This design was run with modified .lib files in place of the original ASAP7 PDK's. Gate delays, capacitances and power were changed (see the excerpt below), so these are not the results of the original ASAP7. The PDK's .lef, .gds and wire RC files are unchanged.

File: src/rtl/pipeline_hazard_unit.sv
// ---------------------------------------------------------------------------
// pipeline_hazard_unit
//
// Hazard detection and pipeline control for a classic 5-stage MIPS-style
// pipeline. Detects load-use hazards, taken branches, jumps, and data-memory
// wait cycles. Drives the PC and IF/ID enables, the IF/ID and ID/EX bubble
// inserts, and the back-end freeze. Also keeps stall/flush performance
// counters and a sticky memory-timeout flag.
//
// Parameters
//   CNT_WIDTH   : width of StallCycles / FlushCount (saturating counters)
//   MEM_TIMEOUT : consecutive busy MEM_WAIT cycles that raise MemTimeout
//
// Ports
//   clk          in   rising-edge clock
//   reset        in   synchronous, active-high reset
//   ID_Rs/ID_Rt  in   source registers of the instruction in ID
//   ID_UsesRt    in   ID instruction reads Rt
//   EX_Rt        in   destination register of the instruction in EX
//   EX_MemRead   in   EX instruction is a load
//   BranchTaken  in   branch resolved taken in EX
//   Jump, JR     in   J/JAL or JR decoded in ID
//   MemBusy      in   data memory not ready this cycle
//   PCWrite      out  PC enable
//   IF_ID_Write  out  IF/ID enable
//   IF_ID_Flush  out  bubble into IF/ID
//   ID_EX_Flush  out  bubble into ID/EX
//   PipeFreeze   out  hold ID/EX, EX/MEM, MEM/WB
//   State        out  current FSM state (RUN=0 STALL=1 FLUSH=2 MEM_WAIT=3)
//   StallCycles  out  cycles with PCWrite=0
//   FlushCount   out  cycles with IF_ID_Flush=1
//   MemTimeout   out  sticky memory-timeout error
//
// Control outputs are Mealy (combinational from state and inputs); state,
// counters and MemTimeout are registered. Outputs carry no handshake: they
// are plain per-cycle enables, valid whenever clk is running.
// ---------------------------------------------------------------------------
module pipeline_hazard_unit #(
    parameter int CNT_WIDTH   = 16,
    parameter int MEM_TIMEOUT = 255
) (
    input  logic                 clk,
    input  logic                 reset,
    input  logic [4:0]           ID_Rs,
    input  logic [4:0]           ID_Rt,
    input  logic                 ID_UsesRt,
    input  logic [4:0]           EX_Rt,
    input  logic                 EX_MemRead,
    input  logic                 BranchTaken,
    input  logic                 Jump,
    input  logic                 JR,
    input  logic                 MemBusy,
    output logic                 PCWrite,
    output logic                 IF_ID_Write,
    output logic                 IF_ID_Flush,
    output logic                 ID_EX_Flush,
    output logic                 PipeFreeze,
    output logic [1:0]           State,
    output logic [CNT_WIDTH-1:0] StallCycles,
    output logic [CNT_WIDTH-1:0] FlushCount,
    output logic                 MemTimeout
);

    typedef enum logic [1:0] {
        ST_RUN      = 2'd0,
        ST_STALL    = 2'd1,
        ST_FLUSH    = 2'd2,
        ST_MEM_WAIT = 2'd3
    } state_t;

    // Wait counter only needs to reach MEM_TIMEOUT, where it saturates.
    localparam int              WAIT_W   = (MEM_TIMEOUT < 1) ? 1 : $clog2(MEM_TIMEOUT + 1);
    localparam logic [WAIT_W-1:0] WAIT_MAX = WAIT_W'(MEM_TIMEOUT);

    state_t                r_state;
    state_t                w_next_state;
    logic [WAIT_W-1:0]     r_wait_cnt;
    logic [WAIT_W-1:0]     w_wait_inc;
    logic [CNT_WIDTH-1:0]  r_stall_cycles;
    logic [CNT_WIDTH-1:0]  r_flush_count;
    logic                  r_mem_timeout;

    logic                  w_load_use;
    logic                  w_lu_allowed;
    logic                  w_jump_any;
    logic                  w_busy_wait;

    // ------------------------------------------------------------------
    // Event decode
    // ------------------------------------------------------------------
    // r0 is hard-wired zero, so a load targeting it never creates a hazard.
    assign w_load_use = EX_MemRead && (EX_Rt != 5'd0) &&
                        ((EX_Rt == ID_Rs) || (ID_UsesRt && (EX_Rt == ID_Rt)));

    // After a stall or a flush the EX stage holds a bubble, so any load-use
    // match seen there is against stale EX fields and must be ignored.
    // MEM_WAIT released behaves exactly like RUN.
    assign w_lu_allowed = (r_state == ST_RUN) || (r_state == ST_MEM_WAIT);

    assign w_jump_any  = Jump || JR;
    assign w_busy_wait = (r_state == ST_MEM_WAIT) && MemBusy;

    // ------------------------------------------------------------------
    // Next-state and Mealy outputs
    // ------------------------------------------------------------------
    always_comb begin
        PCWrite      = 1'b1;
        IF_ID_Write  = 1'b1;
        IF_ID_Flush  = 1'b0;
        ID_EX_Flush  = 1'b0;
        PipeFreeze   = 1'b0;
        w_next_state = ST_RUN;

        if (reset) begin
            // Hold fetch and squash both front registers while in reset.
            PCWrite      = 1'b0;
            IF_ID_Write  = 1'b0;
            IF_ID_Flush  = 1'b1;
            ID_EX_Flush  = 1'b1;
            PipeFreeze   = 1'b0;
            w_next_state = ST_RUN;
        end else if (MemBusy) begin
            // Memory stall outranks everything in every state. In MEM_WAIT
            // this also covers "ignore all other events and stay".
            PCWrite      = 1'b0;
            IF_ID_Write  = 1'b0;
            PipeFreeze   = 1'b1;
            w_next_state = ST_MEM_WAIT;
        end else if (BranchTaken) begin
            IF_ID_Flush  = 1'b1;
            ID_EX_Flush  = 1'b1;
            w_next_state = ST_FLUSH;
        end else if (w_jump_any) begin
            IF_ID_Flush  = 1'b1;
            w_next_state = ST_RUN;
        end else if (w_load_use && w_lu_allowed) begin
            PCWrite      = 1'b0;
            IF_ID_Write  = 1'b0;
            ID_EX_Flush  = 1'b1;
            w_next_state = ST_STALL;
        end else begin
            w_next_state = ST_RUN;
        end
    end

    // ------------------------------------------------------------------
    // State register
    // ------------------------------------------------------------------
    always_ff @(posedge clk) begin
        if (reset) begin
            r_state <= ST_RUN;
        end else begin
            r_state <= w_next_state;
        end
    end

    // ------------------------------------------------------------------
    // Memory wait counter and sticky timeout
    // ------------------------------------------------------------------
    assign w_wait_inc = (r_wait_cnt == WAIT_MAX) ? r_wait_cnt : (r_wait_cnt + WAIT_W'(1));

    always_ff @(posedge clk) begin
        if (reset) begin
            r_wait_cnt    <= '0;
            r_mem_timeout <= 1'b0;
        end else begin
            if (w_busy_wait) begin
                r_wait_cnt <= w_wait_inc;
                // Flag goes up on the edge that closes the MEM_TIMEOUT-th
                // consecutive busy cycle.
                if (w_wait_inc == WAIT_MAX) begin
                    r_mem_timeout <= 1'b1;
                end
            end else begin
                // Either not waiting or leaving MEM_WAIT this cycle.
                r_wait_cnt <= '0;
            end
        end
    end

    // ------------------------------------------------------------------
    // Performance counters (saturating at all-ones)
    // ------------------------------------------------------------------
    always_ff @(posedge clk) begin
        if (reset) begin
            r_stall_cycles <= '0;
            r_flush_count  <= '0;
        end else begin
            if (!PCWrite && (r_stall_cycles != {CNT_WIDTH{1'b1}})) begin
                r_stall_cycles <= r_stall_cycles + CNT_WIDTH'(1);
            end
            if (IF_ID_Flush && (r_flush_count != {CNT_WIDTH{1'b1}})) begin
                r_flush_count <= r_flush_count + CNT_WIDTH'(1);
            end
        end
    end

    assign State       = r_state;
    assign StallCycles = r_stall_cycles;
    assign FlushCount  = r_flush_count;
    assign MemTimeout  = r_mem_timeout;

    // ------------------------------------------------------------------
    // Structural invariants of the control encoding
    // ------------------------------------------------------------------
    a_enables_match: assert property (@(posedge clk) disable iff (reset)
        PCWrite == IF_ID_Write);
    a_freeze_holds_pc: assert property (@(posedge clk) disable iff (reset)
        PipeFreeze |-> !PCWrite);
    a_flush_keeps_fetch: assert property (@(posedge clk) disable iff (reset)
        IF_ID_Flush |-> PCWrite);

endmodule

File: config.mk
export PLATFORM = asap7
export DESIGN_NAME = pipeline_hazard_unit
export DESIGN_NICKNAME = d
export VERILOG_FILES = /design/src/rtl/pipeline_hazard_unit.sv
export SDC_FILE = /design/constraint.sdc
export NUM_CORES = 1
export LEC_CHECK = 0
export ABC_CLOCK_PERIOD_IN_PS = 352
export BC_NLDM_LIB_FILES = /design/modified/asap7sc7p5t_AO_RVT_FF_nldm_211120.lib /design/modified/asap7sc7p5t_INVBUF_RVT_FF_nldm_220122.lib /design/modified/asap7sc7p5t_OA_RVT_FF_nldm_211120.lib /design/modified/asap7sc7p5t_SIMPLE_RVT_FF_nldm_211120.lib /design/modified/asap7sc7p5t_SEQ_RVT_FF_nldm_220123.lib
export BUFFER_PORTS_ARGS = -buffer_cell BUFx2_ASAP7_75t_R
export CORE_MARGIN = 1.2
export CORE_UTILIZATION = 45
export CORNER = BC
export DETAILED_ROUTE_END_ITERATION = 10
export GPL_TIMING_DRIVEN = 0
export PLACE_DENSITY = 0.81
export RECOVER_POWER = 50
export SYNTH_ARGS = -nofsm -noshare
export SYNTH_HDL_FRONTEND = slang
export SYNTH_SLANG_ARGS = --single-unit
File: constraint.sdc
# times in ps, capacitances in fF
create_clock -name clk -period 352 [get_ports clk]
set_input_delay 35.2 -clock clk [delete_from_list [all_inputs] [get_ports clk]]
set_output_delay 35.2 -clock clk [all_outputs]
set_load 5 [all_outputs]
File: asap7_excerpts/config.mk
# Excerpt of asap7/config.mk
# A value set with ?= is a default, which the design's own settings replace.
export DONT_USE_CELLS          = *x1p*_ASAP7* *xp*_ASAP7*
export DONT_USE_CELLS          += SDF* ICG*
export IO_PLACER_H             ?= M4
export IO_PLACER_V             ?= M5
export MIN_ROUTING_LAYER       ?= M2
export MIN_CLK_ROUTING_LAYER   ?= M4
export MAX_ROUTING_LAYER       ?= M7
File: asap7_excerpts/tech.lef
# Excerpt of asap7/lef/asap7_tech_1x_201209.lef
LAYER M1
  TYPE ROUTING ;
  DIRECTION VERTICAL ;
  PITCH 0.036 ;
  WIDTH 0.018 ;
END M1
LAYER M2
  TYPE ROUTING ;
  DIRECTION HORIZONTAL ;
  WIDTH 0.018 ;
  PITCH 0.045 0.036 ;
END M2
LAYER M3
  TYPE ROUTING ;
  DIRECTION VERTICAL ;
  PITCH 0.036 ;
  WIDTH 0.018 ;
END M3
LAYER M4
  TYPE ROUTING ;
  DIRECTION HORIZONTAL ;
  PITCH 0.048 ;
  WIDTH 0.024 ;
END M4
LAYER M5
  TYPE ROUTING ;
  DIRECTION VERTICAL ;
  PITCH 0.048 ;
  WIDTH 0.024 ;
END M5
LAYER M6
  TYPE ROUTING ;
  DIRECTION HORIZONTAL ;
  PITCH 0.064 ;
  WIDTH 0.032 ;
END M6
LAYER M7
  TYPE ROUTING ;
  DIRECTION VERTICAL ;
  PITCH 0.064 ;
  WIDTH 0.032 ;
  TYPE ROUTING ;
  DIRECTION VERTICAL ;
END M7
# Excerpt of asap7/lef/asap7sc7p5t_28_R_1x_220121a.lef
SITE asap7sc7p5t
  CLASS CORE ;
  SIZE 0.054 BY 0.270 ;
END asap7sc7p5t
File: asap7_excerpts/setRC.tcl
# Excerpt of asap7/setRC.tcl
# kohm/um and fF/um, for estimates until the routed wires are extracted.
set_layer_rc -layer M2 -resistance 4.62311E-02 -capacitance 1.84542E-01
set_layer_rc -layer M3 -resistance 3.63251E-02 -capacitance 1.53955E-01
set_layer_rc -layer M4 -resistance 2.03083E-02 -capacitance 1.89434E-01
set_layer_rc -layer M5 -resistance 1.93005E-02 -capacitance 1.71593E-01
set_layer_rc -layer M6 -resistance 1.18619E-02 -capacitance 1.76146E-01
set_layer_rc -layer M7 -resistance 1.25311E-02 -capacitance 1.47030E-01
set_wire_rc -signal -resistance 3.23151E-02 -capacitance 1.73323E-01
set_wire_rc -clock -resistance 5.13971E-02 -capacitance 1.44549E-01
File: asap7_excerpts/modified/cells.lib
/* modified .lib: these are not the original PDK's values */
/* An excerpt, not the whole library; the values are the modified ones that the flow read. Cells:
   for some kinds of gate, the type with the most instances after synthesis of the first run. Some
   cells of the worst setup path after layout of the first run are included. Some of that path's
   arcs have their delay table, with only the index points near the path's slews and loads. Further
   tables are examples, with their first few index points only. All files have the units and
   conditions of the first. Other cells, attributes and tables are omitted. */
/* /design/modified/asap7sc7p5t_AO_RVT_FF_nldm_211120.lib (modified) */
library (asap7sc7p5t_AO_RVT_FF_nldm_211120) {
  delay_model : table_lookup;
  capacitive_load_unit (1,ff);
  leakage_power_unit : "1pW";
  time_unit : "1ps";
  voltage_unit : "1V";
  nom_voltage : 0.77;
  lu_table_template (delay_template_7x7_x1) {
    variable_1 : input_net_transition;
    variable_2 : total_output_net_capacitance;
  }
  cell (AO21x1_ASAP7_75t_R) {
    area : 0.08748;
    leakage_power () {
      value : 72.9934;
    }
    pin (Y) {
      direction : output;
      function : "(A1 * A2) + (B)";
    }
    pin (A1) {
      direction : input;
      capacitance : 0.607608;
    }
    pin (A2) {
      direction : input;
      capacitance : 0.62149;
    }
    pin (B) {
      direction : input;
      capacitance : 0.621774;
    }
  }
  cell (AO21x2_ASAP7_75t_R) {
    area : 0.10206;
    pin (Y) {
      direction : output;
      function : "(A1 * A2) + (B)";
      timing () {
        related_pin : "A2";
        timing_sense : positive_unate;
        timing_type : combinational;
        cell_rise (delay_template_7x7_x1) {
          index_1 ("10, 20, 40");
          index_2 ("2.88, 5.76");
          values ( \
            "36.2319, 44.5518", \
            "41.2264, 49.5083", \
            "48.4538, 56.9135" \
          );
        }
      }
    }
    pin (A1) {
      direction : input;
      capacitance : 0.607242;
    }
    pin (A2) {
      direction : input;
      capacitance : 0.622847;
    }
    pin (B) {
      direction : input;
      capacitance : 0.623095;
    }
  }
}
/* /design/modified/asap7sc7p5t_INVBUF_RVT_FF_nldm_220122.lib (modified) */
library (asap7sc7p5t_INVBUF_RVT_FF_nldm_211120) {
  lu_table_template (delay_template_7x7_x1) {
    variable_1 : input_net_transition;
    variable_2 : total_output_net_capacitance;
  }
  power_lut_template (power_template_7x7_x1) {
    variable_1 : input_transition_time;
    variable_2 : total_output_net_capacitance;
  }
  cell (BUFx2_ASAP7_75t_R) {
    area : 0.0729;
    leakage_power () {
      value : 58.2757;
    }
    pin (Y) {
      direction : output;
      function : "A";
    }
    pin (A) {
      direction : input;
      capacitance : 0.490486;
    }
  }
  cell (BUFx3_ASAP7_75t_R) {
    area : 0.08748;
    pin (Y) {
      direction : output;
      function : "A";
      timing () {
        related_pin : "A";
        timing_sense : positive_unate;
        timing_type : combinational;
        cell_rise (delay_template_7x7_x1) {
          index_1 ("5, 10, 20, 40, 80");
          index_2 ("1.44, 2.88, 5.76, 11.52");
          values ( \
            "18.7905, 21.4985, 26.193, 34.8028", \
            "21.267, 23.9397, 28.6163, 37.2138", \
            "25.6373, 28.3419, 33.0389, 41.5668", \
            "31.4231, 34.2282, 38.978, 47.6554", \
            "38.8962, 41.8898, 46.7676, 55.478" \
          );
        }
      }
    }
    pin (A) {
      direction : input;
      capacitance : 0.589486;
    }
  }
  cell (INVx1_ASAP7_75t_R) {
    area : 0.04374;
    leakage_power () {
      value : 22.179;
    }
    pin (Y) {
      direction : output;
      function : "!A";
      timing () {
        related_pin : "A";
        timing_sense : negative_unate;
        timing_type : combinational;
        cell_rise (delay_template_7x7_x1) {
          index_1 ("5, 10");
          index_2 ("0.72, 1.44");
          values ( \
            "7.46469, 10.303", \
            "9.58895, 12.72" \
          );
        }
      }
      internal_power () {
        related_pin : "A";
        rise_power (power_template_7x7_x1) {
          index_1 ("5, 10, 20");
          index_2 ("0.72, 1.44, 2.88");
          values ( \
            "0.182653, 0.188116, 0.192598", \
            "0.175864, 0.179152, 0.182479", \
            "0.178235, 0.17952, 0.180592" \
          );
        }
      }
    }
    pin (A) {
      direction : input;
      capacitance : 0.717902;
    }
  }
}
/* /design/modified/asap7sc7p5t_OA_RVT_FF_nldm_211120.lib (modified) */
library (asap7sc7p5t_OA_RVT_FF_nldm_211120) {
  lu_table_template (delay_template_7x7_x1) {
    variable_1 : input_net_transition;
    variable_2 : total_output_net_capacitance;
  }
  cell (OA211x2_ASAP7_75t_R) {
    area : 0.11664;
    leakage_power () {
      value : 88.9947;
    }
    pin (Y) {
      direction : output;
      function : "(A1 * B * C) + (A2 * B * C)";
      timing () {
        related_pin : "A2";
        timing_sense : positive_unate;
        timing_type : combinational;
        cell_rise (delay_template_7x7_x1) {
          index_1 ("10, 20, 40");
          index_2 ("1.44, 2.88, 5.76");
          values ( \
            "29.7671, 34.0011, 41.074", \
            "33.959, 38.1643, 45.1875", \
            "40.1256, 44.437, 51.5903" \
          );
        }
      }
    }
    pin (A1) {
      direction : input;
      capacitance : 0.546578;
    }
    pin (A2) {
      direction : input;
      capacitance : 0.576123;
    }
    pin (B) {
      direction : input;
      capacitance : 0.441387;
    }
    pin (C) {
      direction : input;
      capacitance : 0.451734;
    }
  }
}
/* /design/modified/asap7sc7p5t_SIMPLE_RVT_FF_nldm_211120.lib (modified) */
library (asap7sc7p5t_SIMPLE_RVT_FF_nldm_250407) {
  lu_table_template (delay_template_7x7) {
    variable_1 : input_net_transition;
    variable_2 : total_output_net_capacitance;
  }
  power_lut_template (power_template_7x7) {
    variable_1 : input_transition_time;
    variable_2 : total_output_net_capacitance;
  }
  cell (AND3x1_ASAP7_75t_R) {
    area : 0.08748;
    cell_leakage_power : 40.6238;
    leakage_power () {
      value : 40.6238;
    }
    pin (Y) {
      direction : output;
      function : "(A * B * C)";
      timing () {
        related_pin : "A";
        timing_sense : positive_unate;
        timing_type : combinational;
        cell_rise (delay_template_7x7) {
          index_1 ("20, 40");
          index_2 ("0.72, 1.44");
          values ( \
            "26.5944, 30.0853", \
            "31.1681, 34.6939" \
          );
        }
      }
    }
    pin (A) {
      direction : input;
      capacitance : 0.679455;
    }
    pin (B) {
      direction : input;
      capacitance : 0.636945;
    }
    pin (C) {
      direction : input;
      capacitance : 0.671234;
    }
  }
  cell (NAND2x1_ASAP7_75t_R) {
    area : 0.08748;
    cell_leakage_power : 35.7812;
    leakage_power () {
      value : 35.7812;
    }
    pin (Y) {
      direction : output;
      function : "(!A) + (!B)";
      timing () {
        related_pin : "A";
        timing_sense : negative_unate;
        timing_type : combinational;
        cell_rise (delay_template_7x7) {
          index_1 ("5, 10");
          index_2 ("0.72, 1.44, 2.88");
          values ( \
            "11.9426, 15.0261, 21.0199", \
            "14.4667, 17.5686, 23.6033" \
          );
        }
      }
    }
    pin (A) {
      direction : input;
      capacitance : 1.32715;
    }
    pin (B) {
      direction : input;
      capacitance : 1.32908;
    }
  }
  cell (NOR2x1_ASAP7_75t_R) {
    area : 0.08748;
    cell_leakage_power : 27.5237;
    leakage_power () {
      value : 27.5237;
    }
    pin (Y) {
      direction : output;
      function : "(!A * !B)";
      timing () {
        related_pin : "A";
        timing_sense : negative_unate;
        timing_type : combinational;
        cell_rise (delay_template_7x7) {
          index_1 ("5, 10, 20");
          index_2 ("0.72, 1.44, 2.88");
          values ( \
            "7.75681, 9.91643, 14.1404", \
            "9.1501, 11.3786, 15.6237", \
            "10.9451, 13.6021, 18.3191" \
          );
        }
      }
    }
    pin (A) {
      direction : input;
      capacitance : 1.12212;
    }
    pin (B) {
      direction : input;
      capacitance : 1.13732;
    }
  }
  cell (OR3x1_ASAP7_75t_R) {
    area : 0.08748;
    cell_leakage_power : 51.6928;
    leakage_power () {
      value : 51.6928;
    }
    pin (Y) {
      direction : output;
      function : "(A) + (B) + (C)";
      timing () {
        related_pin : "A";
        timing_sense : positive_unate;
        timing_type : combinational;
        cell_rise (delay_template_7x7) {
          index_1 ("5, 10");
          index_2 ("0.72, 1.44, 2.88");
          values ( \
            "11.1838, 13.514, 17.8817", \
            "12.7593, 15.0924, 19.4685" \
          );
        }
      }
    }
    pin (A) {
      direction : input;
      capacitance : 0.738675;
    }
    pin (B) {
      direction : input;
      capacitance : 0.692901;
    }
    pin (C) {
      direction : input;
      capacitance : 0.730283;
    }
  }
  cell (XNOR2x2_ASAP7_75t_R) {
    area : 0.16038;
    cell_leakage_power : 95.7063;
    leakage_power () {
      value : 95.7063;
    }
    pin (Y) {
      direction : output;
      function : "(A * B) + (!A * !B)";
      timing () {
        related_pin : "A";
        timing_sense : non_unate;
        timing_type : combinational;
        cell_rise (delay_template_7x7) {
          index_1 ("10, 20, 40");
          index_2 ("1.44, 2.88");
          values ( \
            "29.3335, 32.3791", \
            "32.0433, 35.085", \
            "35.943, 38.9842" \
          );
        }
      }
      internal_power () {
        related_pin : "B";
        rise_power (power_template_7x7) {
          index_1 ("5, 10, 20");
          index_2 ("1.44, 2.88");
          values ( \
            "1.98595, 2.01729", \
            "1.96698, 1.99645", \
            "1.95548, 1.98553" \
          );
        }
      }
    }
    pin (A) {
      direction : input;
      capacitance : 1.03895;
    }
    pin (B) {
      direction : input;
      capacitance : 0.973766;
    }
  }
}
/* /design/modified/asap7sc7p5t_SEQ_RVT_FF_nldm_220123.lib (modified) */
library (asap7sc7p5t_SEQ_RVT_FF_nldm_220123) {
  lu_table_template (delay_template_7x7) {
    variable_1 : input_net_transition;
    variable_2 : total_output_net_capacitance;
  }
  power_lut_template (passive_power_template_7x1) {
    variable_1 : input_transition_time;
  }
  cell (DFFHQNx1_ASAP7_75t_R) {
    area : 0.2916;
    leakage_power () {
      value : 76.856;
    }
    pin (QN) {
      direction : output;
      function : "IQN";
      timing () {
        related_pin : "CLK";
        timing_sense : non_unate;
        timing_type : rising_edge;
        cell_rise (delay_template_7x7) {
          index_1 ("20, 40, 80");
          index_2 ("0.72, 1.44, 2.88");
          values ( \
            "46.9857, 51.119, 57.8717", \
            "51.5809, 55.7218, 62.4721", \
            "57.5625, 61.7031, 68.4548" \
          );
        }
      }
    }
    pin (CLK) {
      direction : input;
      capacitance : 0.50113;
      internal_power () {
        when : "(!D * !QN)";
        fall_power (passive_power_template_7x1) {
          index_1 ("5, 10");
          values ( \
            "1.35768, 1.34673" \
          );
        }
      }
    }
    pin (D) {
      direction : input;
      capacitance : 0.596496;
    }
    ff (IQN,IQNN) {
      clocked_on : "CLK";
      next_state : "!D";
    }
  }
}
# results with the modified .lib
Word level (Yosys, flattened, before mapping). Cells that the tools add are included.

Add/sub/neg operators: 3. Bitwise gates (word level): 1. Eq/ne operators: 7. Multiplexer cells: 21. Reductions and logical operators: 15.

Operator list (number): adder 16 x 1 -> 16 bit, second input constant (2); != test 16 bit, second input constant (2); two-way mux 1 bit (18); == test 8 bit, second input constant (2); == test 5 bit (2); adder 8 x 1 -> 8 bit, second input constant (1); two-way mux 8 bit (1); logical AND 1 bit (7); nonzero test 5 bit (1); two-way mux 2 bit (2); logical OR 1 bit (3); == test 2 bit, second input constant (1); zero test 2 bit (1); AND reduction 2 bit (1); OR reduction 2 bit (1); zero test 1 bit (1); inverter 1 bit (1).

Logic and storage cells: 52. Register bits after elaboration: 43. Output and inout port bits: 40.

Depth between registers and ports, before layout. Gate-level depths: netlist of the first run.

Word-level depth: 12. Gate-level depth with buffers: 8. Gate-level depth less buffers: 7.

Worst setup path after synthesis of the first run. Ideal clock, no wire load.

Path type: register to register. Start: register r_flush_count[14], in the netlist FlushCount[14]. End: register r_flush_count[3], in the netlist FlushCount[3]. Required time: 333.6 ps. Data arrival time: 298.2 ps. Cell stages (with the launch flop): 8. Setup time: 18.4 ps. Setup slack: 35.4 ps. Period minus slack after synthesis: 316.6 ps. Path through: DFFHQNx1 INVx1 AND4x1 AO32x1 BUFx6f OR4x1 NAND2x1 OA211x2.

Longest elaborated chain between the ends: 2.

Ends and longest elaborated chain: start: declaration (line 80) `logic [CNT_WIDTH-1:0] r_flush_count;`; start signal: assignment (line 193) `r_flush_count <= r_flush_count + CNT_WIDTH'(1);`; != test 16 bit (line 192) `if (IF_ID_Flush && (r_flush_count != {CNT_WIDTH{1'b1}})) begin`; logical AND 1 bit (line 192).

No other way between the ends. A chain may end at the register's enable or synchronous reset.

Final worst setup path of the first run.
Start: register r_state[0], in the netlist State[0]. End: register r_stall_cycles[8], in the netlist StallCycles[8].

Longest elaborated chain between the ends: 10. Elaborated cells between the ends (all ways): 11. Classes of those cells: eq/ne: 1; mux: 5; reduce/logical: 5.

Ends and longest elaborated chain: start: declaration (line 75) `state_t r_state;`; start signal: assignment (line 153) `r_state <= w_next_state;`; == test 2 bit or zero test 2 bit (tied branches) (line 98) `assign w_lu_allowed = (r_state == ST_RUN) || (r_state == ST_MEM_WAIT);`; logical OR 1 bit * (line 98); logical AND 1 bit * (line 136) `end else if (w_load_use && w_lu_allowed) begin`; two-way mux 1 bit * (line 136); two-way mux 1 bit * (line 133) `end else if (w_jump_any) begin`; two-way mux 1 bit * (line 129) `end else if (BranchTaken) begin`; two-way mux 1 bit * (line 122) `end else if (MemBusy) begin`; two-way mux 1 bit * (line 114) `if (reset) begin`; zero test 1 bit * (line 189) `if (!PCWrite && (r_stall_cycles != {CNT_WIDTH{1'b1}})) begin`; logical AND 1 bit * (line 189); end signal: assignment (line 190) `r_stall_cycles <= r_stall_cycles + CNT_WIDTH'(1);`; end: declaration (line 79) `logic [CNT_WIDTH-1:0] r_stall_cycles;`.

Mark *: on every way between the ends. The rest lies on a longest branch, timed or not.

The excerpt's cells in the synthesized netlist of the first run.
Instances and area: INVx1 (number 44, area 1.925 um^2); DFFHQNx1 (number 43, area 12.539 um^2); AND3x1 (number 18, area 1.575 um^2); AO21x1 (number 18, area 1.575 um^2); OR3x1 (number 18, area 1.575 um^2); XNOR2x2 (number 15, area 2.406 um^2); NAND2x1 (number 13, area 1.137 um^2); BUFx2 (number 13, area 0.948 um^2); NOR2x1 (number 10, area 0.875 um^2); OA211x2 (number 9, area 1.050 um^2); BUFx3 (number 3, area 0.262 um^2); AO21x2 (number 2, area 0.204 um^2); other types (20) (number 83, area 9.375 um^2); all cells (number 289, area 35.444 um^2).

Worst setup path after layout of the first run, arc by arc. Extracted parasitics: loads include the wires, and delays are computed at the effective capacitance, not at the whole load.

Path type: register to register. Launch clock arrival: 64.7 ps.

Arc by arc: DFFHQNx1 (arc CLK to QN, transitions rise to rise, input wire delay 0.0 ps, input transition 42.9 ps, fanout 2, load 1.74 fF, arc delay 57.5 ps); XNOR2x2 (arc A to Y, transitions rise to rise, input wire delay 0.2 ps, input transition 23.9 ps, fanout 1, load 0.91 fF, arc delay 31.7 ps); AND4x1 (arc C to Y, transitions rise to rise, input wire delay 0.1 ps, input transition 10.0 ps, fanout 2, load 1.35 fF, arc delay 32.8 ps); AND2x2 (arc A to Y, transitions rise to rise, input wire delay 0.1 ps, input transition 19.0 ps, fanout 2, load 1.89 fF, arc delay 24.0 ps); AO21x2 (arc A2 to Y, transitions rise to rise, input wire delay 0.1 ps, input transition 13.3 ps, fanout 2, load 3.11 fF, arc delay 38.4 ps); BUFx3 (arc A to Y, transitions rise to rise, input wire delay 0.4 ps, input transition 26.2 ps, fanout 1, load 0.75 fF, arc delay 26.1 ps); BUFx3 (arc A to Y, transitions rise to rise, input wire delay 0.1 ps, input transition 9.1 ps, fanout 3, load 3.16 fF, arc delay 23.9 ps); BUFx6f (arc A to Y, transitions rise to rise, input wire delay 0.1 ps, input transition 15.6 ps, fanout 10, load 12.34 fF, arc delay 30.6 ps); AND3x1 (arc A to Y, transitions rise to rise, input wire delay 0.3 ps, input transition 26.6 ps, fanout 1, load 0.80 fF, arc delay 28.4 ps); OA211x2 (arc A2 to Y, transitions rise to rise, input wire delay 0.1 ps, input transition 13.1 ps, fanout 1, load 0.69 fF, arc delay 28.8 ps).

Data arrival time: 388.4 ps. Required time: 405.2 ps. Setup slack: 16.8 ps.

# results with the modified .lib
==> run summary, run 1 <==
DRT
------------------------------------------------------------------------------------------------------
Detailed Route Iter0 Violations .........................................................           82
Routed length on M4 .....................................................................        74 um
Detailed-router iteration count before antenna repair ...................................            4
M3 wire length ..........................................................................       305 um
Remaining antenna violation count .......................................................            0
Post-DR vias/cell .......................................................................        6.308
DR vias .................................................................................         2687
DRT Wirelength ..........................................................................       672 um
M2 Wirelength ...........................................................................       254 um
Wire per inst ...........................................................................     1.577 um
Remaining DRCs ..........................................................................            0

SETUP PATH
------------------------------------------------------------------------------------------------------
Register-to-Register Setup Slack ........................................................        17 ps
Series of cell instances along the critical path ........................................ XNOR2x2 -> AND4x1 -> AND2x2 -> AO21x2 -> BUFx3 -> BUFx3 -> BUFx6f -> AND3x1 -> OA211x2
Source of the worst register-to-register timing path ....................................     State[0]
Worst-path maximum fanout ...............................................................           10
Required time of the worst setup path ...................................................       405 ps
CP max-delay cell ....................................................................... DFFHQNx1_ASAP7_75t_R
Setup CP Type ...........................................................................      reg2reg
Bufs and invs on worst path .............................................................            3
Reg2reg path depth ......................................................................            9
R2R Path End ............................................................................ StallCycles[8]
Startpoint type of the worst setup path .................................................     register
Most used cell, CP ...................................................................... BUFx3_ASAP7_75t_R
Crit path largest cell delay ............................................................        58 ps
Endpoint type of the worst setup path ...................................................     register
Data arrival, critical path .............................................................       388 ps
Top Family by Delay on Critical Path .................................................... simple AND/OR/NAND/NOR gates

PLACE
------------------------------------------------------------------------------------------------------
Detailed placer's ending HPWL ...........................................................     543.2 um
Placed insts ............................................................................          414
Total of buffers placed on input and output ports .......................................           61
Gp weighted congestion ..................................................................       0.5095
DP Worst Slack ..........................................................................     11.03 ps

CLOCKING
------------------------------------------------------------------------------------------------------
Number of levels the H-tree was split into ..............................................            2
Sink count of the clock tree ............................................................           43
Inserted Clock Buffers ..................................................................            5
Clock latency on the worst-skew pair ....................................................        66 ps
Clock tree from TritonCTS ...............................................................        built
CTS Root Buffer Type .................................................................... BUFx2_ASAP7_75t_R
Number of buffers on the longest clock path .............................................            2
Clock transition at the register clock pins on the worst setup and hold paths after CTS .        43 ps

TIMING
------------------------------------------------------------------------------------------------------
Max Clock Skew ..........................................................................     5.696 ps
Setup TNS ...............................................................................         0 ps
Maximum clock rate ......................................................................    2.983 GHz
Final critical delay including setup and external delays ................................     335.2 ps
Least setup slack across all paths after layout .........................................     16.80 ps
Actual transition at the worst max-transition pin .......................................     74.36 ps
RSZ-0062 raised after global routing ....................................................           no
Count of pins over their slew limit .....................................................            0
Ratio of final minimum period to clock period ...........................................       95.23%
Final setup violation count .............................................................            0
Relative max-transition margin ..........................................................       76.76%
Number of hold violations in the final report ...........................................            0

WORST HOLD PATH
------------------------------------------------------------------------------------------------------
Worst hold path stage count .............................................................            2
Path type of the worst min-delay path ...................................................       in2reg
Hold worst-path end .....................................................................     State[1]
Hold path startpoint ....................................................................      MemBusy

FLOORPLAN
------------------------------------------------------------------------------------------------------
I/O pins ................................................................................           63
Core Rows ...............................................................................           32
Die Y-Extent ............................................................................     11.27 um
Horizontal die dimension ................................................................     11.27 um
Total core area .........................................................................    76.05 um2
Total die area ..........................................................................    127.1 um2
Initial core utilization ................................................................       46.61%

SYNTHESIS
------------------------------------------------------------------------------------------------------
Cell area after technology mapping ......................................................    35.44 um2
Leading post-synthesis cells by cell area ............................................... DFFHQNx1_ASAP7_75t_R, XNOR2x2_ASAP7_75t_R, INVx1_ASAP7_75t_R, AND3x1_ASAP7_75t_R, AO21x1_ASAP7_75t_R
Ys async rst share ......................................................................           0%
Area fraction of the dominant cell type after synthesis .................................       35.38%
Number of nets produced by synthesis ....................................................          312
Post-synthesis average cell area ........................................................   0.1226 um2
Syn. warnings ...........................................................................            1
Cell type contributing the most total cell area after synthesis ......................... DFFHQNx1_ASAP7_75t_R
Cell variety after synth ................................................................           32
Seq cells post-synth ....................................................................           43
Sequential cell area fraction in the yosys report .......................................       35.38%
Post-Syn Instances ......................................................................          289
Main synth FF type ...................................................................... DFFHQNx1_ASAP7_75t_R

CELLS AND AREA
------------------------------------------------------------------------------------------------------
Number of fillers in the final layout ...................................................          448
Final net count .........................................................................          385
Final cell utilization of the core ......................................................       56.23%
Finished Layout Cells ...................................................................          426
Share of cells above drive strength 1 ...................................................       41.16%
Signed area change from the synthesized netlist to the final layout .....................       20.65%
Antenna fix cells .......................................................................            0

POWER
------------------------------------------------------------------------------------------------------
Power Density ........................................................................... 12190 mW/mm2
Static leakage power ....................................................................   0.01781 uW
VDD IR max ..............................................................................     2.472 mV
Total power after layout ................................................................     521.5 uW

GRT
------------------------------------------------------------------------------------------------------
Wire length of the first global-routing pass ............................................     1.110 mm
Number of global-route vias before repair ...............................................         2633
Pin count of the biggest net entering global routing ....................................           13
Sum of overflow across all layers after global routing ..................................            0
Global Route Usage Sum ..................................................................       6.634%

OUTCOME
------------------------------------------------------------------------------------------------------
Status .................................................................................. finished, final reports clean

FLOW RUN
------------------------------------------------------------------------------------------------------
Number of max-cap violations ............................................................            0

==> final cells by class <==
type	instances	area, um2	share of cell area, %
clock inverters	1	0.07290	0.1705
repair buffers	67	5.001	11.69
clock buffers	6	0.4666	1.091
flip-flops and latches	43	12.54	29.32
multi-input cells	180	19.09	44.63
inverters	46	2.070	4.841
plain buffers	19	1.662	3.887
well taps	64	1.866	4.364
==> kinds of logic after synthesis <==
group | after synthesis | share of synthesized area, %
DFF | 43 | 35.38
AOI/OAI and AO/OA | 54 | 16.50
buffers and inverters | 66 | 10.78
and+or+nand+nor | 109 | 29.66
xor gates and xnor gates | 17 | 7.692
==> registers in the layout, summed over array words and instances (netlist names) <==
signal and flops:
r_wait_cnt 8, FlushCount 16, StallCycles 16, MemTimeout 1
State 2
==> worst max path at each step <==
stage / start / to / slack, ps / cells past startpoint
detailed placement: EX_Rt[0] / PCWrite / 11 / 8
global placement: EX_Rt[0] / PCWrite / 11 / 8
floorplan: FlushCount[14] / FlushCount[3] / 35 / 7
finish: State[0] / StallCycles[8] / 17 / 9
CTS: State[0] / PCWrite / 1 / 7
global route: State[0] / IF_ID_Write / 6 / 6
==> cells in the final DEF, fill, tap and decap left out, types with 2 or more instances in the layout <==
cell type	Yosys	routed
AND2x2_ASAP7_75t_R	13	13
AND3x1_ASAP7_75t_R	18	18
AND4x1_ASAP7_75t_R	4	4
AND5x1_ASAP7_75t_R	2	2
AO21x1_ASAP7_75t_R	18	18
AO21x2_ASAP7_75t_R	2	2
AOI21x1_ASAP7_75t_R	8	8
BUFx2_ASAP7_75t_R	13	82
BUFx3_ASAP7_75t_R	3	4
BUFx6f_ASAP7_75t_R	3	4
DFFHQNx1_ASAP7_75t_R	43	43
INVx1_ASAP7_75t_R	44	44
INVx3_ASAP7_75t_R	1	3
NAND2x1_ASAP7_75t_R	13	13
NOR2x1_ASAP7_75t_R	10	10
NOR3x1_ASAP7_75t_R	7	7
OA211x2_ASAP7_75t_R	9	9
OA21x2_ASAP7_75t_R	7	7
OAI21x1_ASAP7_75t_R	6	6
OR2x2_ASAP7_75t_R	4	4
OR3x1_ASAP7_75t_R	18	18
OR4x1_ASAP7_75t_R	15	15
OR5x1_ASAP7_75t_R	4	4
XNOR2x2_ASAP7_75t_R	15	15
XOR2x2_ASAP7_75t_R	2	2
==> Yosys cell counts (4+ instances only) <==
| cell | instances |
|---|---|
| NOR3x1_ASAP7_75t_R | 7 |
| AND4x1_ASAP7_75t_R | 4 |
| OR4x1_ASAP7_75t_R | 15 |
| OR5x1_ASAP7_75t_R | 4 |
| AND2x2_ASAP7_75t_R | 13 |
| OAI21x1_ASAP7_75t_R | 6 |
| AOI21x1_ASAP7_75t_R | 8 |
| OA211x2_ASAP7_75t_R | 9 |
| DFFHQNx1_ASAP7_75t_R | 43 |
| NAND2x1_ASAP7_75t_R | 13 |
| XNOR2x2_ASAP7_75t_R | 15 |
| AND3x1_ASAP7_75t_R | 18 |
| OR3x1_ASAP7_75t_R | 18 |
| NOR2x1_ASAP7_75t_R | 10 |
| BUFx2_ASAP7_75t_R | 13 |
| AO21x1_ASAP7_75t_R | 18 |
| OA21x2_ASAP7_75t_R | 7 |
| OR2x2_ASAP7_75t_R | 4 |
| INVx1_ASAP7_75t_R | 44 |
==> through the flow <==
stage	area (um2)	hold slack [ps]
after detailed placement	41.76	53.40
after floorplan	35.44	45.82
after CTS	42.78	4.697
final	42.76	6.119
after global placement	41.76	52.59
after global routing	42.76	1.482
==> power by group <==
group	total (uW)	switching [uW]	internal, uW
clock	101	56.7	44.0
combinational	69.9	27.4	42.4
sequential	351	2.93	348
total	521	87.1	434
==> worst reg2reg max path, stage by stage (launching register included) <==
cell	delay [ps]
DFFHQNx1_ASAP7_75t_R	58
XNOR2x2_ASAP7_75t_R	32
AND4x1_ASAP7_75t_R	33
AND2x2_ASAP7_75t_R	24
AO21x2_ASAP7_75t_R	39
BUFx3_ASAP7_75t_R	26
BUFx3_ASAP7_75t_R	24
BUFx6f_ASAP7_75t_R	31
AND3x1_ASAP7_75t_R	29
OA211x2_ASAP7_75t_R	29
==> repair_timing <==
| item | in CTS | in global routing |
|---|---|---|
| cloned | 0 | 0 |
| endpoints found under the setup margin | 2 | 1 |
| pin swaps | 1 | 1 |
| hold buffers | 1 | 0 |
| hold endpoints to repair | 1 | 0 |
| gates resized for setup | 3 | 1 |
| setup buffers | 4 | 1 |
==> per-layer routing <==
metal	GRT usage [%]	up-vias	share of wire [%]
M6	0	0	0
M4	2.858	38	11
M2	14.29	1375	38
M1	-	1113	-
M3	12.71	161	45
M7	0	-	0
M5	2.595	0	5.5
Power figures use the tool's default switching activity.
==> run 2, diff against run 1 <==
--- a/config.mk
+++ b/config.mk
@@ -9,11 +9,11 @@
 export BC_NLDM_LIB_FILES = /design/modified/asap7sc7p5t_AO_RVT_FF_nldm_211120.lib /design/modified/asap7sc7p5t_INVBUF_RVT_FF_nldm_220122.lib /design/modified/asap7sc7p5t_OA_RVT_FF_nldm_211120.lib /design/modified/asap7sc7p5t_SIMPLE_RVT_FF_nldm_211120.lib /design/modified/asap7sc7p5t_SEQ_RVT_FF_nldm_220123.lib
 export BUFFER_PORTS_ARGS = -buffer_cell BUFx2_ASAP7_75t_R
 export CORE_MARGIN = 1.2
-export CORE_UTILIZATION = 45
+export CORE_UTILIZATION = 55
 export CORNER = BC
 export DETAILED_ROUTE_END_ITERATION = 10
 export GPL_TIMING_DRIVEN = 0
-export PLACE_DENSITY = 0.81
+export PLACE_DENSITY = 0.94
 export RECOVER_POWER = 50
 export SYNTH_ARGS = -nofsm -noshare
 export SYNTH_HDL_FRONTEND = slang
# results with the modified .lib
==> run 2 against run 1 <==
Worst setup slack improved by 1.6 ps. Sequential power about the same. Clock skew increased by 0.19 ps. Critical endpoint is now IF_ID_Write. Via count increased by 0.63%. Sequential share of layout area increased by 0.18 points.
==> run summary, run 2 (synthesis results as in run 1) <==
FLOORPLAN
------------------------------------------------------------------------------------------------------
I/O pins ................................................................................           63   unchanged
Die Y-Extent ............................................................................     10.43 um   -7.5%
Total core area .........................................................................    62.15 um2   -18%
Horizontal die dimension ................................................................     10.43 um   -7.5%
Core Rows ...............................................................................           29   -9.4%
Total die area ..........................................................................    108.7 um2   -14%
Initial core utilization ................................................................       57.03%   +10 points

TIMING
------------------------------------------------------------------------------------------------------
Relative max-transition margin ..........................................................       76.89%   +0.13 points
Final setup violation count .............................................................            0   unchanged
Number of hold violations in the final report ...........................................            0   unchanged
Actual transition at the worst max-transition pin .......................................     73.96 ps   -0.4022 ps
Setup TNS ...............................................................................         0 ps   unchanged
Worst hold slack ........................................................................     6.491 ps   +0.3722 ps
Count of pins over their slew limit .....................................................            0   unchanged
Maximum clock rate ......................................................................    2.998 GHz   +0.48%
RSZ-0062 raised after global routing ....................................................           no
Ratio of final minimum period to clock period ...........................................       94.77%   -0.46 points
Max Clock Skew ..........................................................................     5.881 ps   +0.1857 ps
Final critical delay including setup and external delays ................................     333.6 ps   -1.613 ps

CLOCKING
------------------------------------------------------------------------------------------------------
Sink count of the clock tree ............................................................           43   unchanged
Clock tree from TritonCTS ...............................................................        built
Clock latency on the worst-skew pair ....................................................        66 ps   about the same
Clock transition at the register clock pins on the worst setup and hold paths after CTS .        45 ps   +2 ps
Number of buffers on the longest clock path .............................................            2   unchanged
Inserted Clock Buffers ..................................................................            5   unchanged
CTS Root Buffer Type .................................................................... BUFx2_ASAP7_75t_R
Number of levels the H-tree was split into ..............................................            2   unchanged

SETUP PATH
------------------------------------------------------------------------------------------------------
Launch point of the worst path ..........................................................     State[0]
Reg2reg path depth ......................................................................            8   -1
R2R Path End ............................................................................ FlushCount[3]
Register-to-Register Setup Slack ........................................................        22 ps   +5 ps
Data arrival, critical path .............................................................       298 ps   -90 ps
Worst-path maximum fanout ...............................................................            3   -7
Required time of the worst setup path ...................................................       317 ps   -88 ps
Startpoint type of the worst setup path .................................................     register
Setup CP Type ...........................................................................      reg2out
Source of the worst register-to-register timing path .................................... FlushCount[13]
Endpoint type of the worst setup path ...................................................   output pin

WORST HOLD PATH
------------------------------------------------------------------------------------------------------
Worst hold path stage count .............................................................            2   unchanged
Hold worst-path end .....................................................................     State[1]
Hold path startpoint ....................................................................      MemBusy
Path type of the worst min-delay path ...................................................       in2reg

GRT
------------------------------------------------------------------------------------------------------
Wire length of the first global-routing pass ............................................     1.121 mm   +0.99%
Sum of overflow across all layers after global routing ..................................            0   unchanged
Global Route Usage Sum ..................................................................       7.646%   +1.0 points
Pin count of the biggest net entering global routing ....................................           13   unchanged
Number of global-route vias before repair ...............................................         2666   +1.3%

PLACE
------------------------------------------------------------------------------------------------------
Total of buffers placed on input and output ports .......................................           61   unchanged
Placed insts ............................................................................          408   -1.4%
Gp weighted congestion ..................................................................       0.5327   +4.6%
Detailed placer's ending HPWL ...........................................................     543.5 um   about the same

POWER
------------------------------------------------------------------------------------------------------
Static leakage power ....................................................................   0.01775 uW   -0.36%
VDD IR max ..............................................................................     2.639 mV   +6.7%
Power Density ........................................................................... 12310 mW/mm2   +0.95%

DRT
------------------------------------------------------------------------------------------------------
Post-DR vias/cell .......................................................................        6.453   +2.3%
Detailed Route Iter0 Violations .........................................................           53   -35%
Wire per inst ...........................................................................     1.623 um   +2.9%
Detailed-router iteration count before antenna repair ...................................            3   -1
Remaining DRCs ..........................................................................            0   unchanged
DR vias .................................................................................         2704   +0.63%
M2 Wirelength ...........................................................................       244 um   -3.9%
M3 wire length ..........................................................................       344 um   +13%
Routed length on M4 .....................................................................        62 um   -16%
DRT Wirelength ..........................................................................       680 um   +1.2%
Remaining antenna violation count .......................................................            0   unchanged

CELLS AND AREA
------------------------------------------------------------------------------------------------------
Share of cells above drive strength 1 ...................................................       41.00%   -0.16 points
Final net count .........................................................................          384   -0.26%
Signed area change from the synthesized netlist to the final layout .....................       19.91%
Most common cell after layout, fill and taps aside ...................................... BUFx2_ASAP7_75t_R
Antenna fix cells .......................................................................            0   unchanged
Finished Layout Cells ...................................................................          419   -1.6%
Final cell utilization of the core ......................................................       68.38%   +12 points
Highest-count cells in the layout ignoring fill and taps ................................ BUFx2_ASAP7_75t_R, INVx1_ASAP7_75t_R, DFFHQNx1_ASAP7_75t_R

OUTCOME
------------------------------------------------------------------------------------------------------
Status .................................................................................. finished, final reports clean

FLOW RUN
------------------------------------------------------------------------------------------------------
Number of max-cap violations ............................................................            0   unchanged

## run 2: cell types whose count changed in the layout (fill, tap and decap cells not counted)
cell and change:
BUFx3_ASAP7_75t_R -1
## run 2: worst max path at each step
stage,endpoint,slack (ps),cells past startpoint
2_1_floorplan,FlushCount[3],35,7
3_3_place_gp,PCWrite,13,8
3_5_place_dp,PCWrite,11,8
4_1_cts,PCWrite,1,7
5_1_grt,IF_ID_Write,6,6
6_report,IF_ID_Write,18,6
## run 2: critical path, cell delays in order, from the launching register on
cell	delay, ps
DFFHQNx1_ASAP7_75t_R	58
XNOR2x2_ASAP7_75t_R	32
AND4x1_ASAP7_75t_R	32
AND2x2_ASAP7_75t_R	24
AO21x2_ASAP7_75t_R	38
INVx3_ASAP7_75t_R	12
BUFx2_ASAP7_75t_R	35
## run 2: repair_timing
item	in CTS	in global routing
setup buffers	4	0
hold buffers	1	0
endpoints found under the setup margin	2	1
pin swaps	1	2
resized for setup	4	0
hold endpoints to repair	1	0
## run 2: area by class of cell
class | instances | area [um2]
buffer | 19 | 1.662
clock buffer | 6 | 0.4666
clock inverter | 1 | 0.07290
fill | 329 | 19.65
inverter | 46 | 2.070
multi-input combinational | 180 | 19.09
sequential | 43 | 12.54
tap | 58 | 1.691
timing repair buffer | 66 | 4.913
## run 2: per-layer routing
layer  global-route usage [%]  part of all wire [%]
M5                      2.403                   4.3
M7                          0                     0
M3                      15.90                    51
M6                          0                     0
M2                      15.90                    36
M4                      2.831                   9.1
## run 2: metrics by stage
stage | setup WS [ps] | instance area, um2 | total power, uW
2_1_floorplan | 35.39 | 35.44 | 411.8
3_3_place_gp | 12.81 | 41.58 | 429.7
3_5_place_dp | 10.94 | 41.58 | 430.3
4_1_cts | 1.390 | 42.63 | 523.0
5_1_grt | 6.466 | 42.50 | 529.5
6_report | 18.41 | 42.50 | 523.2
## run 2: power breakdown
part,switching (uW),internal [uW]
Combinational,27.4,42.0
Sequential,3.02,348
Clock,58.4,44.1
Total,88.9,434
==> run 3, diff against run 2 <==
--- a/config.mk
+++ b/config.mk
@@ -5,15 +5,16 @@
 export SDC_FILE = /design/constraint.sdc
 export NUM_CORES = 1
 export LEC_CHECK = 0
-export ABC_CLOCK_PERIOD_IN_PS = 352
+export ABC_CLOCK_PERIOD_IN_PS = 280
 export BC_NLDM_LIB_FILES = /design/modified/asap7sc7p5t_AO_RVT_FF_nldm_211120.lib /design/modified/asap7sc7p5t_INVBUF_RVT_FF_nldm_220122.lib /design/modified/asap7sc7p5t_OA_RVT_FF_nldm_211120.lib /design/modified/asap7sc7p5t_SIMPLE_RVT_FF_nldm_211120.lib /design/modified/asap7sc7p5t_SEQ_RVT_FF_nldm_220123.lib
 export BUFFER_PORTS_ARGS = -buffer_cell BUFx2_ASAP7_75t_R
 export CORE_MARGIN = 1.2
-export CORE_UTILIZATION = 55
+export CORE_UTILIZATION = 50
 export CORNER = BC
 export DETAILED_ROUTE_END_ITERATION = 10
 export GPL_TIMING_DRIVEN = 0
-export PLACE_DENSITY = 0.94
+export HOLD_SLACK_MARGIN = 3.0
+export PLACE_DENSITY = 0.9
 export RECOVER_POWER = 50
 export SYNTH_ARGS = -nofsm -noshare
 export SYNTH_HDL_FRONTEND = slang
==> constraint.sdc (replaced) <==
# times in ps, capacitances in fF
create_clock -name clk -period 280 [get_ports clk]
set_input_delay 28 -clock clk [delete_from_list [all_inputs] [get_ports clk]]
set_output_delay 28 -clock clk [all_outputs]
set_load 5 [all_outputs]
# results with the modified .lib
==> run 3 against run 2 <==
The flow now finishes with violations (negative setup slack). Critical path depth is 1 higher. Total power increased by 30%. Die area is 7.7% higher. Sequential share of layout area is 2.1 points lower. Non-clock buffer count grew 26. Critical path type unchanged. Largest cell class unchanged. Cell count grew 6.9%. Wire length increased by 9.0%. Flip-flop and latch count did not move. First-iteration DRC count is the same. Sequential power is 25% higher. Critical endpoint is now PCWrite. Hold slack better by 14 ps. Via count increased by 4.0%.
==> run summary, run 3 (synthesis results as in run 1) <==
TIMING
------------------------------------------------------------------------------------------------------
Actual transition at the worst max-transition pin .......................................     75.78 ps   +1.825 ps
Final critical delay including setup and external delays ................................     338.1 ps
Ratio of final minimum period to clock period ...........................................       120.7%
Count of pins over their slew limit .....................................................            0   unchanged
Final setup violation count .............................................................           21   +21
Least setup slack across all paths after layout .........................................    -58.06 ps   -76.47 ps
Relative max-transition margin ..........................................................       76.32%   -0.57 points
Number of hold violations in the final report ...........................................            0   unchanged
Max Clock Skew ..........................................................................     6.088 ps   +0.2067 ps
Setup TNS ...............................................................................    -594.0 ps   -594.0 ps
RSZ-0062 raised after global routing ....................................................          yes
Maximum clock rate ......................................................................    2.958 GHz

SETUP PATH
------------------------------------------------------------------------------------------------------
R2R Path End ............................................................................ StallCycles[1]
Critical Path End .......................................................................      PCWrite
Most used cell, CP ...................................................................... BUFx6f_ASAP7_75t_R
Setup CP Type ...........................................................................      reg2out
Required time of the worst setup path ...................................................       252 ps   -65 ps
Series of cell instances along the critical path ........................................ XNOR2x2 -> AND4x1 -> AND2x2 -> AO21x2 -> INVx3 -> BUFx6f -> BUFx6f
Crit path largest cell delay ............................................................        60 ps   +2 ps
Source of the worst register-to-register timing path ....................................     State[1]
Register-to-Register Setup Slack ........................................................       -35 ps   -57 ps
CP max-delay cell ....................................................................... DFFHQNx1_ASAP7_75t_R
Data arrival, critical path .............................................................       310 ps   +12 ps
Launch point of the worst path ..........................................................     State[1]
Reg2reg path depth ......................................................................            8   unchanged
Endpoint type of the worst setup path ...................................................   output pin
Worst-path maximum fanout ...............................................................            3   unchanged
Startpoint type of the worst setup path .................................................     register

PLACE
------------------------------------------------------------------------------------------------------
Detailed placer's ending HPWL ...........................................................     528.9 um   -2.7%
DP Worst Slack ..........................................................................    -41.51 ps   -52.45 ps
Placed insts ............................................................................          410   +0.49%
Total of buffers placed on input and output ports .......................................           61   unchanged
Gp weighted congestion ..................................................................       0.5297   -0.56%
Placed instance area ....................................................................    42.30 um2   +1.7%

WORST HOLD PATH
------------------------------------------------------------------------------------------------------
Path type of the worst min-delay path ...................................................       in2reg

CELLS AND AREA
------------------------------------------------------------------------------------------------------
Most common cell after layout, fill and taps aside ...................................... BUFx2_ASAP7_75t_R
Finished Layout Cells ...................................................................          448   +6.9%
Total area of multi-input combinational cells ...........................................    19.67 um2   +3.1%
Signed area change from the synthesized netlist to the final layout .....................       29.86%
Highest-count cells in the layout ignoring fill and taps ................................ BUFx2_ASAP7_75t_R, INVx1_ASAP7_75t_R, DFFHQNx1_ASAP7_75t_R, BUFx3_ASAP7_75t_R
Post-Layout Inst Area ...................................................................    46.03 um2   +8.3%
Final net count .........................................................................          410   +6.8%
Antenna fix cells .......................................................................            0   unchanged
Sequential cell area ....................................................................    12.61 um2   +0.58%
Share of cells above drive strength 1 ...................................................       48.20%   +7.2 points
Number of fillers in the final layout ...................................................          326   -0.91%

FLOORPLAN
------------------------------------------------------------------------------------------------------
Horizontal die dimension ................................................................     10.82 um   +3.8%
Initial core utilization ................................................................       52.28%   -4.7 points
I/O pins ................................................................................           63   unchanged
Total die area ..........................................................................    117.1 um2   +7.7%
Total core area .........................................................................    67.80 um2   +9.1%
Core Rows ...............................................................................           30   +3.4%
Die Y-Extent ............................................................................     10.82 um   +3.8%

CLOCKING
------------------------------------------------------------------------------------------------------
Sink count of the clock tree ............................................................           43   unchanged
CTS Root Buffer Type .................................................................... BUFx2_ASAP7_75t_R
Number of buffers on the longest clock path .............................................            2   unchanged
Number of levels the H-tree was split into ..............................................            2   unchanged
Inserted Clock Buffers ..................................................................            5   unchanged
Clock latency on the worst-skew pair ....................................................        69 ps   +3 ps
Clock transition at the register clock pins on the worst setup and hold paths after CTS .        49 ps   +4 ps
Clock tree from TritonCTS ...............................................................        built

GRT
------------------------------------------------------------------------------------------------------
Sum of overflow across all layers after global routing ..................................            0   unchanged
Pin count of the biggest net entering global routing ....................................           14   +1
Global routing's busiest layer ..........................................................           M3
Number of global-route vias before repair ...............................................         2750   +3.2%
Global Route M2 Usage ...................................................................       14.98%   -0.92 points
M3 capacity usage during global routing .................................................       16.04%   +0.14 points
M4 GRT Util .............................................................................       3.579%   +0.75 points
Wire length of the first global-routing pass ............................................     1.153 mm   +2.9%
Global Route Usage Sum ..................................................................       7.687%   +0.041 points

DRT
------------------------------------------------------------------------------------------------------
Post-DR vias/cell .......................................................................        6.277   -2.7%
DR vias .................................................................................         2812   +4.0%
Detailed-router iteration count before antenna repair ...................................            4   +1
DRT Wirelength ..........................................................................       741 um   +9.0%
Wire per inst ...........................................................................     1.654 um   +1.9%
Remaining DRCs ..........................................................................            0   unchanged
Detailed Route Iter0 Violations .........................................................           53   unchanged
Remaining antenna violation count .......................................................            0   unchanged

FLOW RUN
------------------------------------------------------------------------------------------------------
Number of max-cap violations ............................................................            0   unchanged

OUTCOME
------------------------------------------------------------------------------------------------------
Status .................................................................................. finished with violations
Failing checks .......................................................................... negative setup slack

POWER
------------------------------------------------------------------------------------------------------
VDD IR max ..............................................................................     3.347 mV   +27%
Static leakage power ....................................................................   0.02073 uW   +17%
Power Density ........................................................................... 14730 mW/mm2   +20%

run 3: final cells by class:
cell class,count,share of cell area [%]
Inverter,46,4.593
Tap cell,60,3.801
Clock inverter,2,0.2851
Buffer,15,3.611
Sequential cell,43,27.40
Clock buffer,6,1.045
Multi-Input combinational cell,180,42.73
Timing Repair Buffer,96,16.53
run 3: worst min-delay path by stage:
stage | start | end | slack [ps] | cells after the start
2_1_floorplan | BranchTaken | State[1] | 39 | 1
3_3_place_gp | FlushCount[15] | FlushCount[15] | 56 | 1
3_5_place_dp | FlushCount[15] | FlushCount[15] | 56 | 1
4_1_cts | MemBusy | State[0] | 3 | 3
5_1_grt | reset | State[0] | 17 | 3
6_report | reset | State[0] | 20 | 3
run 3: power breakdown:
group	switching [uW]	internal [uW]	leakage, uW
combinational	38.6	64.0	0.0168
clock	77.5	57.3	0.000259
sequential	2.20	438	0.00372
run 3: worst max-delay path: cells and delay by family, from the launching register on:
kind            cells  cell delay, ps
flops               1              60
buf+inv             3              57
simple gates        2              54
compound gates      1              36
xor+xnor            1              32
run 3: routing by layer:
metal / part of all wire [%] / wire length [um]
M7: 0 / 0
M5: 4.6 / 34
M2: 35 / 258
M6: 0 / 0
M3: 50 / 368
M4: 11 / 80
run 3: metrics by stage:
step | total power, uW | utilization (%) | hold WS, ps
6_report | 677.9 | 67.89 | 20.34
5_1_grt | 689.8 | 67.89 | 17.16
4_1_cts | 676.0 | 66.95 | 3.334
3_5_place_dp | 542.2 | 62.39 | 56.23
3_3_place_gp | 541.3 | 62.39 | 55.79
2_1_floorplan | 518.7 | - | 38.62
run 3: timing repair:
action                                  CTS  global route
hold buffers                              2             1
endpoints found under the setup margin   28            25
cloned                                    0             0
endpoints found under the hold margin     1             1
gates resized for setup                  14             2
pin swaps                                 6             5
setup buffers                            24             8
